==> config.mk <==
export PLATFORM = ihp-sg13g2
export DESIGN_NAME = pixel_word_packer
export DESIGN_NICKNAME = d
export VERILOG_FILES = /design/src/rtl/cam_pkg.sv /design/src/rtl/cam_sync_fifo.sv /design/src/rtl/pixel_word_packer.sv
export SDC_FILE = /design/constraint.sdc
export NUM_CORES = 1
export LEC_CHECK = 0
export BUFFER_PORTS_ARGS = -buffer_cell sg13g2_buf_2
export CORE_MARGIN = 24
export CORE_UTILIZATION = 50
export DETAILED_ROUTE_END_ITERATION = 16
export GPL_ROUTABILITY_DRIVEN = 1
export PLACE_DENSITY_LB_ADDON = 0.08
export REMOVE_ABC_BUFFERS = 1
export SLEW_MARGIN = 20
export SYNTH_ARGS = -nofsm -noshare
export SYNTH_HDL_FRONTEND = slang
export SYNTH_SLANG_ARGS = --single-unit
==> constraint.sdc <==
create_clock -name clk -period 2.9 [get_ports clk]
set_input_delay 0.435 -clock clk [delete_from_list [all_inputs] [get_ports clk]]
set_output_delay 0.435 -clock clk [all_outputs]
set_load 0.01 [all_outputs]
==> src/rtl/cam_pkg.sv <==
// Shared types and constants for the camera pixel packing path.
package cam_pkg;
  localparam int PIX_W  = 8;
  localparam int LANES  = 4;
  localparam int WORD_W = 32;

  typedef struct packed {
    logic [31:0] data;
    logic [3:0]  keep;
    logic        sof;
  } pix_word_t;

  // Mask with the lowest n lanes set.
  function automatic logic [LANES-1:0] lane_keep(input logic [1:0] n);
    lane_keep = (4'b0001 << n) - 4'b0001;
  endfunction

  // Widen a lane mask to a byte mask over the data word.
  function automatic logic [WORD_W-1:0] keep_bytes(input logic [LANES-1:0] k);
    keep_bytes = {{PIX_W{k[3]}}, {PIX_W{k[2]}}, {PIX_W{k[1]}}, {PIX_W{k[0]}}};
  endfunction
endpackage

==> src/rtl/cam_sync_fifo.sv <==
// Single-clock FIFO with wrap-bit pointers; head shows zero while empty.
module cam_sync_fifo #(
  parameter int DEPTH = 4,
  parameter int W     = 8
) (
  input  logic         clk,
  input  logic         rst,
  input  logic         push,
  input  logic [W-1:0] push_data,
  input  logic         pop,
  output logic [W-1:0] head,
  output logic         full,
  output logic         empty
);
  localparam int AW = $clog2(DEPTH);

  logic [W-1:0] mem [DEPTH];
  logic [AW:0]  wr_ptr, rd_ptr;
  logic         do_push, do_pop;

  assign empty   = (wr_ptr == rd_ptr);
  assign full    = (wr_ptr[AW] != rd_ptr[AW]) && (wr_ptr[AW-1:0] == rd_ptr[AW-1:0]);
  assign do_pop  = pop && !empty;
  // A pop in the same cycle frees the slot, so a full FIFO still accepts.
  assign do_push = push && (!full || do_pop);
  assign head    = empty ? '0 : mem[rd_ptr[AW-1:0]];

  always_ff @(posedge clk) begin
    if (do_push) mem[wr_ptr[AW-1:0]] <= push_data;
  end

  always_ff @(posedge clk or posedge rst) begin
    if (rst) begin
      wr_ptr <= '0;
      rd_ptr <= '0;
    end else begin
      if (do_push) wr_ptr <= wr_ptr + 1'b1;
      if (do_pop)  rd_ptr <= rd_ptr + 1'b1;
    end
  end
endmodule

==> src/rtl/pixel_word_packer.sv <==
// Packs the 8-bit capture stream into 32-bit words with frame-start tags,
// buffering them behind valid/ready and dropping whole words on overflow.
module pixel_word_packer
  import cam_pkg::*;
#(
  parameter int DEPTH = 4
) (
  input  logic        clk,
  input  logic        rst,
  input  logic        enable,
  input  logic        pix_valid,
  input  logic [7:0]  pix_data,
  input  logic [15:0] frame_count,
  output logic        out_valid,
  input  logic        out_ready,
  output logic [31:0] out_data,
  output logic [3:0]  out_keep,
  output logic        out_sof,
  output logic [15:0] drop_count,
  output logic        overflow
);
  logic [23:0] acc, acc_n;
  logic [1:0]  lane, lane_n;
  logic        sof_flag, sof_n;
  logic [15:0] last_frame;
  logic        accepted, new_frame, push, pop, full, empty, drop;
  pix_word_t   push_word, head;

  assign accepted  = enable && pix_valid;
  assign new_frame = accepted && (frame_count != last_frame);
  assign pop       = out_valid && out_ready;
  assign drop      = push && full && !pop;

  always_comb begin
    push      = 1'b0;
    push_word = '0;
    acc_n     = acc;
    lane_n    = lane;
    sof_n     = sof_flag;
    if (!enable) begin
      acc_n  = '0;
      lane_n = '0;
      sof_n  = 1'b0;
    end else if (pix_valid) begin
      if (new_frame && lane != 2'd0) begin
        // Flush the partial word; the new-frame pixel opens a fresh one.
        push           = 1'b1;
        push_word.keep = lane_keep(lane);
        push_word.data = {8'h00, acc} & keep_bytes(lane_keep(lane));
        push_word.sof  = sof_flag;
        acc_n          = {16'h0000, pix_data};
        lane_n         = 2'd1;
        sof_n          = 1'b1;
      end else if (lane == 2'd3) begin
        push           = 1'b1;
        push_word.keep = 4'b1111;
        push_word.data = {pix_data, acc};
        push_word.sof  = sof_flag;
        acc_n          = '0;
        lane_n         = 2'd0;
        sof_n          = 1'b0;
      end else begin
        case (lane)
          2'd0:    acc_n[7:0]   = pix_data;
          2'd1:    acc_n[15:8]  = pix_data;
          default: acc_n[23:16] = pix_data;
        endcase
        lane_n = lane + 2'd1;
        if (new_frame) sof_n = 1'b1;
      end
    end
  end

  always_ff @(posedge clk or posedge rst) begin
    if (rst) begin
      acc        <= '0;
      lane       <= '0;
      sof_flag   <= 1'b0;
      last_frame <= '0;
      drop_count <= '0;
      overflow   <= 1'b0;
    end else begin
      acc      <= acc_n;
      lane     <= lane_n;
      sof_flag <= sof_n;
      if (accepted) last_frame <= frame_count;
      if (!enable) overflow <= 1'b0;
      else if (drop) overflow <= 1'b1;
      if (drop && drop_count != 16'hFFFF) drop_count <= drop_count + 16'd1;
    end
  end

  cam_sync_fifo #(.DEPTH(DEPTH), .W($bits(pix_word_t))) u_fifo (
    .clk       (clk),
    .rst       (rst),
    .push      (push),
    .push_data (push_word),
    .pop       (pop),
    .head      (head),
    .full      (full),
    .empty     (empty)
  );

  assign out_valid = !empty;
  assign out_data  = head.data;
  assign out_keep  = head.keep;
  assign out_sof   = head.sof;
endmodule

==> implementation parameters <==
Parameter                              Value

Synthesis
  Summed instance area of the synthesized netlist ... ~18000 µm²
  Sequential share of the synthesized area ... 0.569
  Post-Synthesis Mean Instance Area ... between 20 and 25 µm²
  Seq cells post-synth ... ~210
  Number of warning messages in the yosys log ... 1
  Gate Count Post-Synth ... between 700 and 800
  Library cells used by synthesis ... 36

Finish
  Most common cell after layout, fill and taps aside ... dfrbpq_1
  Non-filler instance count after layout ... between 1k and 1.5k
  Commonest cells after routing, fill and taps aside ... 214 x dfrbpq_1, 162 x mux2_1, 148 x tiehi, 86 x buf_2, 65 x and2_1
  Core Util, Final ... 0.589
  N_diodes ... 0
  Layout overhead on the synthesized area ... 15.8%
  Net count reported at finish ... roughly 1.1k
  Post-layout instance area ... roughly 21000 µm²
  Fraction of layout cells with a size suffix above 1 ... 0.126

STA
  Max-fanout violation count ... 0
  Final hold viol count ... 0
  Max Transition Viols Final ... 0
  Share of the cycle needed by the critical path after routing ... 0.819
  Worst hold margin ... 288 ps
  Clock period minus worst slack ... about 2400 ps
  RSZ-0062 raised after global routing ... no
  Final setup violation count ... 0
  Slew at the pin with the worst max-slew slack ... roughly 460 ps
  FMAX ... 0.421 GHz
  Worst-case headroom to the max-slew limit ... 0.815
  Final setup skew ... about 6.8 ps
  Final WS setup ... between 500 and 600 ps
  Final-layout setup total negative slack ... 0 ps

Clock network
  Sinks on Clock Net ... approximately 210
  Number of buffers on the longest clock path ... 3
  Clk pin slew, worst setup/hold paths ... ~30 ps
  Number of buffers added to fix hold violations after cts ... 0
  Post-cts gate resize count ... 0
  Buffer type at the clock tree root ... buf_8
  Level count of the clock H-tree ... 2
  Clk Latency, worst-skew pair ... about 300 ps
  TritonCTS Buffers ... 32
  TritonCTS clock tree ... done
  Post-CTS Setup Bufs ... 0

Floorplanning
  TAP cells ... 0
  I/O pin count ... 84
  Number of standard-cell rows in the floorplan ... 50
  Area of the core region ... 36200 µm²
  Die H ... 240 µm
  Die footprint ... 57500 µm²
  Initial core utilization ... 0.509
  Die boundary width ... about 240 µm

Worst setup path
  Required time at the worst-slack endpoint ... 2470 ps
  Capture point of the worst reg-to-reg path ... u_fifo.mem[2][35]$_DFFE_PP_
  Highest-delay cell along the critical path ... buf_1
  Arrival time at the worst endpoint ... 1940 ps
  Worst reg-to-reg setup slack ... about 950 ps
  Kind of start point of the critical path ... flip-flop
  Path depth of the worst reg2reg path ... 8
  Sort of element at the end of the critical path ... primary output
  Ordered cell list for the critical path ... buf_1, buf_1, mux4_1, and2_1, buf_2
  Crit path kind ... flip-flop to primary output
  Crit Reg-Reg Startpoint ... last_frame[3]$_DFFE_PP0P_
  Most Frequent Cell on Critical Path ... buf_1
  Highest cell delay on the worst timing path ... roughly 440 ps
  Max Fanout on Critical Path ... 8

Hold path
  Source of the worst hold timing path ... u_fifo.wr_ptr[2]$_DFFE_PP0P_
  Hold Path Depth ... 1
  Worst Hold Class ... flip-flop to flip-flop
  End point of the worst hold path ... u_fifo.wr_ptr[2]$_DFFE_PP0P_

Drt
  Number of nets with antenna violations after detailed routing ... 0
  Amount of wire on Metal3 after detailed routing ... 14.9 mm
  Total number of vias ... approximately 6.2k
  Drt first-iter violations ... about 260
  TritonRoute pass-1 iters ... 4
  Final wirelength ... 32.1 mm
  Via/cell ratio ... ~6.0
  Post-DR wirelength/cell ... 31.1 µm
  Number of design rule violations left after detail routing ... 0
  Wl on Metal2 ... 16.8 mm
  Routed wl Metal4 ... around 380 µm

Power
  Peak supply drop ... 0.00483 V
  Power Total ... roughly 8 mW
  Leakage dissipation ... 1070 nW
  Power Dens Cells ... around 380 nW/µm²

Placed design
  Setup slack after placement ... slightly below 600 ps
  Cells after DPL ... roughly 1.0k
  Detailed placer's ending HPWL ... ~24 mm
  Buffers on Ports ... between 80 and 90
  Post-DP Area ... 19900 µm²
  Routability congestion estimate ... ~0.53

Status
  Result of the run ... finished, final reports clean

Flow run
  Max-cap violations ... 0

Global route
  Sum of overflow across all layers after global routing ... 0
  Overall track demand over capacity in global routing ... 0.0737
  Vias in the first global route ... between 6k and 7k
  Global-route wire length before repair ... approximately 50 mm
  Maximum number of pins on one net before global-route repair ... 9
  Number of antenna violations at the first check in global routing ... 0
[synthesized netlist by cell type]
library cell    n  share of area
dfrbpq_1      214           0.57
or2_1           5         0.0025
mux2_1        162           0.16
buf_2          11         0.0054
or3_1           2         0.0014
a22oi_1         1        0.00059
xnor2_1        18          0.014
buf_8          15          0.019
a21o_1          1        0.00069
mux4_1         37          0.077
buf_16          2         0.0049
nand3b_1        2         0.0014
nand2_1        33          0.013
tiehi           1        0.00039
nand2b_1        3         0.0015
nor3_1         10         0.0049
a21o_2          1        0.00079
and4_1          2         0.0016
xor2_1         20          0.016
a21oi_2         4         0.0032
nor4_2          1         0.0012
buf_1          22         0.0087
nor3_2          2         0.0018
inv_1          32         0.0095
nor2_1          9         0.0035
nand2_2         1        0.00059
nor4_1          5         0.0030
nand3_1         4         0.0020
or4_1           1        0.00079
nand4_1         5         0.0030
and2_1         65          0.032
buf_4           6         0.0047
a21oi_1        19         0.0094
a221oi_1        1        0.00079
and3_1          2         0.0014
o21ai_1        42          0.021
[worst max-delay path by stage]
stage / cells after the start / start / to / slack, ps
after floorplan: 5 / u_fifo.rd_ptr[0]$_DFFE_PP0P_ / u_fifo.mem[3][0]$_DFFE_PP_ / -50
after detailed placement: 9 / frame_count[3] / u_fifo.mem[3][8]$_DFFE_PP_ / 590
after global routing: 5 / u_fifo.rd_ptr[0]$_DFFE_PP0P_ / out_keep[1] / 380
after global placement: 8 / frame_count[3] / u_fifo.mem[1][29]$_DFFE_PP_ / 630
final: 5 / u_fifo.rd_ptr[0]$_DFFE_PP0P_ / out_data[8] / 530
after CTS: 5 / u_fifo.rd_ptr[0]$_DFFE_PP0P_ / out_data[8] / 480
[cell type report]
class	count	area, µm²
Clock buffer	33	1390
Fill cell	1795	14900
Sequential cell	214	10500
Tie cell	148	1070
Timing Repair Buffer	148	1240
Multi-Input combinational cell	458	6950
Clock inverter	1	7.26
Inverter	32	174
[worst max-delay path, delay by kind of cell, from the launching register on]
| kind | cells | cell delay, ps |
|---|---|---|
| buffers and inverters | 3 | 870 |
| flip-flops | 1 | 330 |
| multiplexers | 1 | 340 |
| AND/OR/NAND/NOR | 1 | 90 |
[logic make-up after synthesis]
| group | after synthesis | synth area share |
|---|---|---|
| xor+xnor | 38 | 0.0300 |
| mux | 199 | 0.236 |
| compound gates | 69 | 0.0361 |
| flops | 214 | 0.569 |
| simple gates | 152 | 0.0754 |
| buf+inv | 88 | 0.0524 |
| other cells | 1 | 0.000394 |
[flip-flops by register name (all words and copies together), names as in the netlist]
name and flops:
acc 24, u_fifo.wr_ptr 3, u_fifo.rd_ptr 3, u_fifo.mem 148, last_frame 16, lane 2
drop_count 16, overflow 1, sof_flag 1
[per-layer routing]
layer   global-route usage  up-vias  share of wire
Metal1                   -     3275              -
Metal2               0.176     2919           0.52
Metal3               0.123       52           0.46
Metal4            0.000752        0          0.012
Metal5                   0        -              0
[power by group]
group / internal [mW] / switching (mW)
combinational: 0.831 / 0.545
sequential: 4.23 / 0.103
clock: 1.52 / 0.837
No activity file was read; power rests on OpenSTA's default activity.
